$ cat src/rtl/hazard_pkg.sv
// Shared types and sizing for the pipeline hazard responder.
package hazard_pkg;
  typedef enum logic {RUN = 1'b0, MD_WAIT = 1'b1} state_e;

  localparam int CNT_W_DEF      = 16;
  localparam int MD_TIMEOUT_DEF = 40;
  localparam int TMR_W_DEF      = $clog2(MD_TIMEOUT_DEF);

  // Guards the degenerate timeout values that would give a zero-width timer.
  function automatic int tmr_width(input int timeout);
    return (timeout > 2) ? $clog2(timeout) : 1;
  endfunction
endpackage

$ cat src/rtl/sat_counter.sv
// Saturating up-counter with synchronous clear; clear beats increment.
module sat_counter #(
  parameter int W = 16
) (
  input  logic         clock,
  input  logic         reset,
  input  logic         inc,
  input  logic         clr,
  output logic [W-1:0] q
);
  logic [W-1:0] cnt_q, cnt_d;

  always_comb begin
    cnt_d = cnt_q;
    if (clr)                    cnt_d = '0;
    else if (inc && !(&cnt_q))  cnt_d = cnt_q + W'(1);
  end

  always_ff @(posedge clock or negedge reset) begin
    if (!reset) cnt_q <= '0;
    else        cnt_q <= cnt_d;
  end

  assign q = cnt_q;
endmodule

$ cat src/rtl/hazard_ctrl.sv
// Hazard responder: drives PC/F-D/D-X/X-M enables and squashes from load-use,
// branch-taken and mult/div handshakes; keeps debug stall/flush counters.
module hazard_ctrl import hazard_pkg::*; #(
  parameter int MD_TIMEOUT = MD_TIMEOUT_DEF,
  parameter int CNT_W      = CNT_W_DEF
) (
  input  logic             clock,
  input  logic             reset,
  input  logic             stall1,
  input  logic             stall2,
  input  logic             br_taken,
  input  logic             md_start,
  input  logic             md_ready,
  input  logic             cnt_clr,
  output logic             pc_en,
  output logic             fd_en,
  output logic             fd_flush,
  output logic             dx_en,
  output logic             dx_bubble,
  output logic             xm_bubble,
  output logic             md_busy,
  output logic             md_err,
  output logic [CNT_W-1:0] stall_cnt,
  output logic [CNT_W-1:0] flush_cnt
);
  localparam int               TMR_W    = tmr_width(MD_TIMEOUT);
  localparam logic [TMR_W-1:0] TMR_LAST = TMR_W'(MD_TIMEOUT - 1);

  state_e           state_q, state_d;
  logic [TMR_W-1:0] tmr_q, tmr_d;
  logic             flush_acc;

  always_comb begin
    state_d   = state_q;
    tmr_d     = tmr_q;
    pc_en     = 1'b1;
    fd_en     = 1'b1;
    fd_flush  = 1'b0;
    dx_en     = 1'b1;
    dx_bubble = 1'b0;
    xm_bubble = 1'b0;
    md_busy   = 1'b0;
    md_err    = 1'b0;
    flush_acc = 1'b0;
    unique case (state_q)
      RUN: begin
        // stall2 outranks md_start so a held mult/div re-issues next cycle
        if (stall2 || md_start) begin
          pc_en     = 1'b0;
          fd_en     = 1'b0;
          dx_en     = 1'b0;
          xm_bubble = 1'b1;
          if (!stall2) begin
            state_d = MD_WAIT;
            tmr_d   = '0;
          end
        end else if (br_taken) begin
          fd_flush  = 1'b1;
          dx_bubble = 1'b1;
          flush_acc = 1'b1;
        end else if (stall1) begin
          pc_en     = 1'b0;
          fd_en     = 1'b0;
          dx_bubble = 1'b1;
        end
      end
      MD_WAIT: begin
        tmr_d = tmr_q + TMR_W'(1);
        if (md_ready) begin
          state_d = RUN;
        end else begin
          pc_en     = 1'b0;
          fd_en     = 1'b0;
          dx_en     = 1'b0;
          xm_bubble = 1'b1;
          md_busy   = 1'b1;
          // Timeout drops the stuck instruction instead of letting it retire.
          if (tmr_q == TMR_LAST) begin
            md_err    = 1'b1;
            dx_bubble = 1'b1;
            state_d   = RUN;
          end
        end
      end
      default: state_d = RUN;
    endcase
  end

  always_ff @(posedge clock or negedge reset) begin
    if (!reset) begin
      state_q <= RUN;
      tmr_q   <= '0;
    end else begin
      state_q <= state_d;
      tmr_q   <= tmr_d;
    end
  end

  sat_counter #(.W(CNT_W)) u_stall_cnt (
    .clock (clock),
    .reset (reset),
    .inc   (~pc_en),
    .clr   (cnt_clr),
    .q     (stall_cnt)
  );

  sat_counter #(.W(CNT_W)) u_flush_cnt (
    .clock (clock),
    .reset (reset),
    .inc   (flush_acc),
    .clr   (cnt_clr),
    .q     (flush_cnt)
  );
endmodule

$ cat config.mk
export PLATFORM = asap7
export DESIGN_NAME = hazard_ctrl
export DESIGN_NICKNAME = d
export VERILOG_FILES = /design/src/rtl/hazard_pkg.sv /design/src/rtl/sat_counter.sv /design/src/rtl/hazard_ctrl.sv
export SDC_FILE = /design/constraint.sdc
export NUM_CORES = 1
export LEC_CHECK = 0
export BUFFER_PORTS_ARGS = -buffer_cell BUFx2_ASAP7_75t_R
export CELL_PAD_IN_SITES_DETAIL_PLACEMENT = 1
export CELL_PAD_IN_SITES_GLOBAL_PLACEMENT = 2
export CORE_MARGIN = 1.2
export CORE_UTILIZATION = 41
export CORNER = BC
export CTS_BUF_LIST = BUFx4_ASAP7_75t_R
export CTS_CLUSTER_SIZE = 16
export DETAILED_ROUTE_END_ITERATION = 10
export GPL_ROUTABILITY_DRIVEN = 0
export PLACE_DENSITY_LB_ADDON = 0.1
export SLEW_MARGIN = 5
export SYNTH_ARGS = -nofsm -noshare
export SYNTH_HDL_FRONTEND = slang
export SYNTH_HIERARCHICAL = 1
export SYNTH_MINIMUM_KEEP_SIZE = 0
export SYNTH_SLANG_ARGS = --single-unit
$ cat constraint.sdc
# times in ps, capacitances in fF
create_clock -name clock -period 340 [get_ports clock]
set_input_delay 34 -clock clock [delete_from_list [all_inputs] [get_ports clock]]
set_output_delay 34 -clock clock [all_outputs]
set_load 3 [all_outputs]
Yosys cells after proc, flatten, opt, wreduce, memory -nomap -nowiden
Cells that the tools add are included.
- register bits after elaboration: 39
- bits of input ports: 8
- output and inout bits: 40
- word-level logic and storage cells: 55
- add/subtract/negate cells: 3
- equal/unequal tests: 3
- mux-type cells: 33
- bitwise operators: 2
- reductions and logical operators: 10
- operators by type and width (cell ; number):
    $mux 16 ; 4
    $add 16x1->16 const B ; 2
    $reduce_and 16->1 ; 2
    $mux 1 ; 21
    $mux 6 ; 2
    $pmux 6 s2 ; 1
    $pmux 1 s2 ; 5
    $add 6x1->6 const B ; 1
    $eq 6x6->1 const B ; 1
    $ne 2x2->1 const B ; 2
    $reduce_bool 2->1 ; 2
    $logic_and 1x1->1 ; 2
    $logic_not 1->1 ; 2
    $not 1->1 ; 2
    $reduce_and 2->1 ; 1
    $logic_or 1x1->1 ; 1

Longest topological paths before layout
Gate-level depths: netlist of the first run.
- word-level depth: 8
- mapped depth: 8
- gate-level depth less buffers: 8

By module
Netlist of the first run, hierarchy kept.
- by module, submodules not included (module ; instances ; cells each ; area each (µm²)):
    sat_counter ; 2 ; 93 ; 13.501
    hazard_ctrl ; 1 ; 58 ; 7.829

Worst setup path after synthesis of the first run
No wires, ideal clock.
- path kind: register -> register
- start point: reg state_q
- end point: reg u_flush_cnt.cnt_q[14] (netlist: u_flush_cnt/q[14])
- data arrival time: 221.8 ps
- required time: 325.3 ps
- slack: 103.6 ps
- cell stages (with the launch flop): 9
- buffers on the path: 1
- clock period less this slack: 236.4 ps
- path through: DFFASRHQNx1 -> BUFx2 -> AND3x1 -> AND2x2 -> INVx1 -> OR4x1 -> OR3x1 -> XNOR2x2 -> AND2x2
- longest elaborated chain between the ends: 3
- ends and longest elaborated chain (what ; line ; text):
    from (decl) ; hazard_ctrl.sv:29 ; state_e state_q, state_d;
    from (signal assigned) ; hazard_ctrl.sv:94 ; state_q <= state_d;
    $mux 1 ; -- ;
    named net fd_flush ; hazard_ctrl.sv:17 ; output logic fd_flush,
    $logic_and 1x1->1 ; sat_counter.sv:16 ; else if (inc && !(&cnt_q)) cnt_d = cnt_q + W'(1);
    $reduce_bool 2->1 (no line) ; -- ;
    to (signal assigned) ; sat_counter.sv:21 ; else cnt_q <= cnt_d;
    to (decl) ; sat_counter.sv:11 ; logic [W-1:0] cnt_q, cnt_d;
The timed path passes the listed nets, and every way through them passes these cells.
A chain may end at the register's enable or synchronous reset.

Worst setup path after layout of the first run
- start point: reg state_q
- end point: reg u_stall_cnt.cnt_q[13] (netlist: u_stall_cnt/q[13])
- longest elaborated chain between the ends: 5
- ends and longest elaborated chain (what ; line ; text):
    $not 1->1 ; -- ;
    $pmux 1 s2 * ; hazard_ctrl.sv:45 ; unique case (state_q)
    $not 1->1 * ; hazard_ctrl.sv:102 ; .inc (~pc_en),
    $logic_and 1x1->1 * ; sat_counter.sv:16 ;
    $reduce_bool 2->1 (no line) * ; -- ;
    to (signal assigned) ; sat_counter.sv:21 ;
    to (decl) ; sat_counter.sv:11 ;
Mark *: on every way between the ends. The rest lies on a longest branch, timed or not.

==> summary.md, run 1 <==
| Metric | Value |
|---|---|
| Chip width | `between 10 and 15 um` |
| Final wirelength | `just under 700 um` |
| Worst min-delay path class | `input port to async pin` |
| PwrDens | `between 7000 and 8000 nW/um^2` |
| Main synth FF type | `DFFASRHQNx1` |
| Largest net degree at the start of global routing | `40` |
| Critical Path AT | `between 200 and 300 ps` |
| Reg clk slew, reported paths | `18 ps` |
| RR Startpoint | `state_q$_DFF_PN0_` |
| Final Hold Violating Endpoints | `0` |
| Share of cells above drive strength 1 | `0.343` |
| CTS tree | `built` |
| Net Sw Frac | `0.390` |
| Worst setup EP type | `flip-flop` |
| RR Endpoint | `u_stall_cnt/q[13]$_DFFE_PN0P_` |
| Register area share after synthesis | `0.424` |
| Remaining Overflow, GRT | `0` |
| Cell Int Power | `around 0.18 mW` |
| Clk_skew | `2.69 ps` |
| Synth top area share | `0.424` |
| Antenna-violating nets left | `0` |
| Syn Area/Cell | `between 0.1 and 0.15 sq um` |
| Post-DR wirelength/cell | `1.76 um` |
| Min Clock Period, post-route | `~250 ps` |
| Post-CTS setup buffers | `0` |
| Startpoint Class | `flip-flop` |
| CP max FO | `11` |
| Cell count of the worst reg-to-reg path | `7` |
| Ys async rst share | `1.00` |
| Synthesized flop and latch total | `39` |
| Clock Sinks | `39` |
| Crit share post-route | `0.748` |
| Ant diodes | `0` |
| Fillcell total | `593` |
| Synthesized area | `roughly 35 sq um` |
| Placed Area | `40.9 sq um` |
| Post-route cell area | `approximately 42 sq um` |
| # IOs | `48` |
| Commonest cells post-synth | `INVx1, DFFASRHQNx1, NOR2x1` |
| First-pass GRT wire length | `between 1000 and 1500 um` |
| Synth top area cells | `DFFASRHQNx1, INVx1, XNOR2x2, OR4x1, NOR2x1` |
| Vias | `about 2500` |
| Flop pwr share | `0.442` |
| Nets | `about 330` |
| Netlist cell types | `32` |
| Drt drc | `0` |
| Vias in the first global route | `2343` |
| Max-cap violations | `0` |
| Clk network pwr share | `0.323` |
| DIE AREA | `~130 sq um` |
| Reg-to-reg slack, setup | `~86 ps` |
| Fmax achieved | `between 3000 and 4000 MHz` |
| Max-slew violation count | `0` |
| CTS max path bufs | `2` |
| CTS Hold Bufs | `0` |
| Synth Instances | `244` |
| Leak | `between 15 and 20 nW` |
| CORE AREA | `just over 80 sq um` |
| Root Buffer | `BUFx4` |
| Yosys warning count | `34` |
| WP data required | `between 300 and 400 ps` |
| Max_slew headroom | `0.545` |
| Num CTS Buffers | `5` |
| Post-DP HPWL | `531 um` |
| Initial Utilization | `0.428` |
| Final Setup Violations | `0` |
| DRT Pass-1 Iters | `2` |
| IO Port Bufs | `between 40 and 50` |
| TNS Setup | `0 ps` |
| DR iter-0 viols | `54` |
| FF/Latch Area | `between 10 and 15 sq um` |
| Die H | `approximately 12 um` |
| Total GRT Usage | `0.0644` |
| Top-count cell post-synth | `INVx1` |
| Critical path class | `flip-flop to flip-flop` |
| Footprint of the multi-input gates | `between 15 and 20 sq um` |
| Switching power | `roughly 0.12 mW` |
| Worst slew pin tran | `146 ps` |
| Row count | `33` |
| Worst VDD drop | `slightly above 0.002 V` |
| Status | `finished, final reports clean` |
| Htree depth | `2` |
| Clk Latency, worst-skew pair | `around 42 ps` |
| Comb power frac | `0.236` |
| Vias per Instance | `about 6.2` |
| Area growth, synth to finish | `19.3%` |
| Cell accounting for the most synthesized area | `DFFASRHQNx1` |
| Resize count post-CTS | `0` |
| Unrepaired setup endpoints after global routing | `false` |
## layout make-up
class | count | share of cell area
clock buffers | 5 | 0.0123
clock inverters | 3 | 0.00421
inverters | 49 | 0.0519
multi-input cells | 145 | 0.406
flip-flops and latches | 39 | 0.356
well taps | 66 | 0.0463
tie cells | 39 | 0.0410
repair buffers | 47 | 0.0824
## how the worst max path moves through the flow
| stage | start | to | depth (start not counted) |
|---|---|---|---|
| finish | state_q$_DFF_PN0_ | u_stall_cnt/q[13]$_DFFE_PN0P_ | 7 |
| global route | state_q$_DFF_PN0_ | u_stall_cnt/q[13]$_DFFE_PN0P_ | 7 |
| CTS | state_q$_DFF_PN0_ | u_stall_cnt/q[13]$_DFFE_PN0P_ | 7 |
| detailed placement | state_q$_DFF_PN0_ | u_stall_cnt/q[13]$_DFFE_PN0P_ | 7 |
| global placement | state_q$_DFF_PN0_ | u_flush_cnt/q[14]$_DFFE_PN0P_ | 7 |
| floorplan | state_q$_DFF_PN0_ | u_flush_cnt/q[14]$_DFFE_PN0P_ | 8 |
## metal layers
layer	vias up	wire length [um]	GRT usage
M1	956	-	-
M2	1378	309	0.155
M3	93	313	0.119
M4	24	51	0.0253
M5	0	18	0.0170
M6	0	0	0
M7	-	0	0
## power by group through the flow
stage / clock network, mW / registers [mW] / logic, mW
2_1_floorplan: 0 / 0.126 / 0.0739
3_3_place_gp: 0 / 0.137 / 0.0711
3_5_place_dp: 0 / 0.137 / 0.0717
4_1_cts: 0.100 / 0.134 / 0.0719
5_1_grt: 0.105 / 0.135 / 0.0751
6_report: 0.0975 / 0.134 / 0.0712
## layout by cell type, fill, tap and decap left out
master | synthesis | layout
INVx1 | 48 | 48
BUFx2 | 4 | 47
DFFASRHQNx1 | 39 | 39
TIEHIx1 | 3 | 39
NOR2x1 | 14 | 14
OR4x1 | 13 | 13
AND2x2 | 12 | 12
AO21x1 | 11 | 11
OR3x1 | 10 | 10
OA21x2 | 10 | 10
XNOR2x2 | 10 | 10
NOR3x1 | 7 | 7
OA211x2 | 7 | 7
OR4x2 | 6 | 6
AOI211x1 | 6 | 6
OAI21x1 | 5 | 5
BUFx4 | 0 | 5
INVx2 | 1 | 4
NAND2x1 | 4 | 4
OR5x1 | 4 | 4
AOI221x1 | 4 | 4
OR2x2 | 3 | 3
AND3x1 | 3 | 3
AOI21x1 | 3 | 3
OA31x2 | 3 | 3
OAI22x1 | 2 | 2
AND3x2 | 2 | 2
OR3x4 | 2 | 2
AO32x1 | 1 | 1
AOI22x1 | 1 | 1
AO22x1 | 1 | 1
AO31x2 | 1 | 1
## kinds of logic (layout without fill, tap and decap cells)
| family | count (synthesis) | count (layout) | synth area share |
|---|---|---|---|
| xor+xnor | 10 | 10 | 0.0460 |
| simple gates | 80 | 80 | 0.233 |
| other cells | 3 | 39 | 0.00377 |
| compound gates | 55 | 55 | 0.206 |
| buf+inv | 57 | 104 | 0.0871 |
| flops | 39 | 39 | 0.424 |
## metrics by stage
stage	hold slack [ps]	power (mW)	instances	setup WS (ps)	utilization
after global routing	9.09	0.315	393	75.6	0.511
after detailed placement	42.8	0.208	385	88.7	0.503
after floorplan	17.1	0.200	280	104	-
after CTS	11.1	0.306	393	85.4	0.511
final	6.03	0.302	393	85.7	0.511
after global placement	42.2	0.208	385	92.4	0.503
## state kept, by name, indices dropped and copies added (netlist names)
register       count
tmr_q              6
state_q            1
u_stall_cnt/q     16
u_flush_cnt/q     16
## critical path, stage by stage, from the launching register on
cell         delay [ps]
DFFASRHQNx1          72
INVx2                30
AOI22x1              27
INVx1                22
OR4x1                31
AOI211x1             17
XNOR2x2              25
AND2x2               14
Power figures use the tool's default switching activity.
==> run 2: changes to the inputs <==
--- a/config.mk
+++ b/config.mk
@@ -9,7 +9,7 @@
 export CELL_PAD_IN_SITES_DETAIL_PLACEMENT = 1
 export CELL_PAD_IN_SITES_GLOBAL_PLACEMENT = 2
 export CORE_MARGIN = 1.2
-export CORE_UTILIZATION = 41
+export CORE_UTILIZATION = 39
 export CORNER = BC
 export CTS_BUF_LIST = BUFx4_ASAP7_75t_R
 export CTS_CLUSTER_SIZE = 16
==> constraint.sdc (replaced) <==
# times in ps, capacitances in fF
create_clock -name clock -period 245 [get_ports clock]
set_input_delay 24.5 -clock clock [delete_from_list [all_inputs] [get_ports clock]]
set_output_delay 24.5 -clock clock [all_outputs]
set_load 3 [all_outputs]
==> run 2 against run 1 <==
Against the previous run:
- critical path depth fell by 1
- core utilization fell by 1.9 points
- first-iteration DRC count rose by 52%
- highest routed layer unchanged
- critical path type unchanged
- clock power rose by 52%
- combinational power rose by 54%
- count of clock-buffer cells in the layout rose by 2
- global-route usage rose by 0.14 points
- largest cell class unchanged
==> summary.md, run 2 (synthesized netlist as in run 1, its figures left out) <==
| Metric | Value |
|---|---|
| WP depth | `6` |
| Final wirelength | `between 700 and 800 um` |
| Unrepaired setup endpoints after global routing | `false` |
| Status | `finished, final reports clean` |
| Post-CTS setup buffers | `0` |
| CORE AREA | `about 86 sq um` |
| Final Hold Violating Endpoints | `0` |
| Row count | `34` |
| Min Clock Period, post-route | `233 ps` |
| Footprint of the multi-input gates | `between 15 and 20 sq um` |
| Crit path to | `u_flush_cnt/q[8]$_DFFE_PN0P_` |
| CTS max path bufs | `2` |
| Htree depth | `2` |
| Critical Path Max Stage Delay | `51 ps` |
| Reg-to-reg slack, setup | `between 10 and 15 ps` |
| Pre-CTS setup slack | `roughly 16 ps` |
| M3 wire len | `approximately 350 um` |
| CTS tree | `built` |
| Remaining Overflow, GRT | `0` |
| M2 wire length | `roughly 310 um` |
| Worst setup EP type | `flip-flop` |
| Worst slew pin tran | `about 140 ps` |
| Ant diodes | `0` |
| CP startpoint | `u_flush_cnt/q[2]$_DFFE_PN0P_` |
| CP max FO | `6` |
| Max-slew violation count | `0` |
| Root Buffer | `BUFx4` |
| Drt drc | `0` |
| IO Port Bufs | `between 40 and 50` |
| Flop pwr share | `0.412` |
| DRT Pass-1 Iters | `3` |
| Leak | `20.1 nW` |
| WL M4 | `roughly 57 um` |
| TNS Setup | `0 ps` |
| Startpoint Class | `flip-flop` |
| Post-route cell area | `between 40 and 50 sq um` |
| Largest net degree at the start of global routing | `40` |
| Critical path class | `flip-flop to flip-flop` |
| CTS Hold Bufs | `0` |
| Num CTS Buffers | `5` |
| # IOs | `48` |
| Clk Latency, worst-skew pair | `around 42 ps` |
| Final Setup Violations | `0` |
| PnR worst setup slack | `roughly 12 ps` |
| Fmax achieved | `4290 MHz` |
| Chip width | `11.9 um` |
| FF/Latch Area | `14.8 sq um` |
| Critical Path AT | `~260 ps` |
| PwrDens | `10300 nW/um^2` |
| Share of cells above drive strength 1 | `0.358` |
| Comb power frac | `0.251` |
| Reg clk slew, reported paths | `roughly 18 ps` |
| Most frequent cells in the layout | `INVx1, BUFx2, DFFASRHQNx1, TIEHIx1, NOR2x1` |
| WP data required | `between 200 and 300 ps` |
| Post-DP HPWL | `around 550 um` |
| Area growth, synth to finish | `21.8%` |
| Max_slew headroom | `0.549` |
| Fillcell total | `616` |
| Vias | `around 2600` |
| Vias in the first global route | `2469` |
| Cell count of the worst reg-to-reg path | `6` |
| Antenna-violating nets left | `0` |
| Clk_skew | `2.70 ps` |
| Nets | `342` |
| Post-DR wirelength/cell | `~1.8 um` |
| Crit path max-delay family | `simple AND/OR/NAND/NOR gates` |
| Resize count post-CTS | `0` |
| DR iter-0 viols | `about 80` |
| Crit path buf inv count | `1` |
| Max-cap violations | `0` |
| Placed Area | `between 40 and 50 sq um` |
| First-pass GRT wire length | `between 1000 and 1500 um` |
| Clk network pwr share | `0.337` |
| RR Startpoint | `u_flush_cnt/q[2]$_DFFE_PN0P_` |
| Vias per Instance | `roughly 6.4` |
| Slowest stage cell, crit path | `DFFASRHQNx1` |
| DIE AREA | `roughly 140 sq um` |
| Commonest non-fill, non-tap cell in the layout | `INVx1` |
| Top sig layer | `M5` |
| Final Util | `0.492` |
| Clock Sinks | `39` |
| Initial Utilization | `0.404` |
| Switching power | `around 0.16 mW` |
| Total GRT Usage | `0.0659` |
| Net Sw Frac | `0.368` |
| Die H | `about 12 um` |
| Hold Slack | `0.724 ps` |
| Worst VDD drop | `0.00280 V` |
| RR Endpoint | `u_flush_cnt/q[8]$_DFFE_PN0P_` |
| Worst min-delay path class | `input port to async pin` |
| Critical path cell sequence | `OR4x2 -> OR5x1 -> BUFx3 -> NOR3x1 -> XNOR2x2 -> AND2x2` |
| Cell Int Power | `approximately 0.28 mW` |
| Crit share post-route | `0.951` |
run 2: cell types whose count changed in the layout (fill, tap and decap cells not counted), sizes merged:
cell  change
INV       -2
BUF      +10
run 2: per-stage QoR:
stage                     instances  total power [mW]
after floorplan                 280             0.278
after global placement          395             0.294
after detailed placement        395             0.296
after CTS                       403             0.442
after global routing            403             0.456
final                           403             0.438
run 2: final cells by class:
class                      instances  share of cell area
clock buffer                       7              0.0168
clock inverter                     1             0.00138
inverter                          49              0.0509
multi-input combinational        145               0.398
sequential                        39               0.349
tap                               68              0.0468
tie                               39              0.0402
timing repair buffer              55              0.0973
run 2: power by group through the flow:
| stage | sequential, mW | combinational, mW | clock [mW] |
|---|---|---|---|
| 6_report | 0.181 | 0.110 | 0.148 |
| 5_1_grt | 0.182 | 0.116 | 0.158 |
| 4_1_cts | 0.181 | 0.111 | 0.151 |
| 3_5_place_dp | 0.185 | 0.111 | 0 |
| 3_3_place_gp | 0.185 | 0.109 | 0 |
| 2_1_floorplan | 0.175 | 0.103 | 0 |
run 2: worst min path at each step:
stage                                         end  slack [ps]  cells past startpoint
global placement    u_flush_cnt/q[15]$_DFFE_PN0P_          42                      1
CTS                             state_q$_DFF_PN0_           1                      2
floorplan                       state_q$_DFF_PN0_           8                      0
global route                    state_q$_DFF_PN0_           1                      2
finish                          state_q$_DFF_PN0_         0.7                      1
detailed placement  u_flush_cnt/q[15]$_DFFE_PN0P_          42                      1
run 2: routing by layer:
metal	up-vias	GRT usage
M6	0	0
M3	100	0.126
M1	972	-
M7	-	0
M2	1480	0.155
M5	0	0.0170
M4	28	0.0249
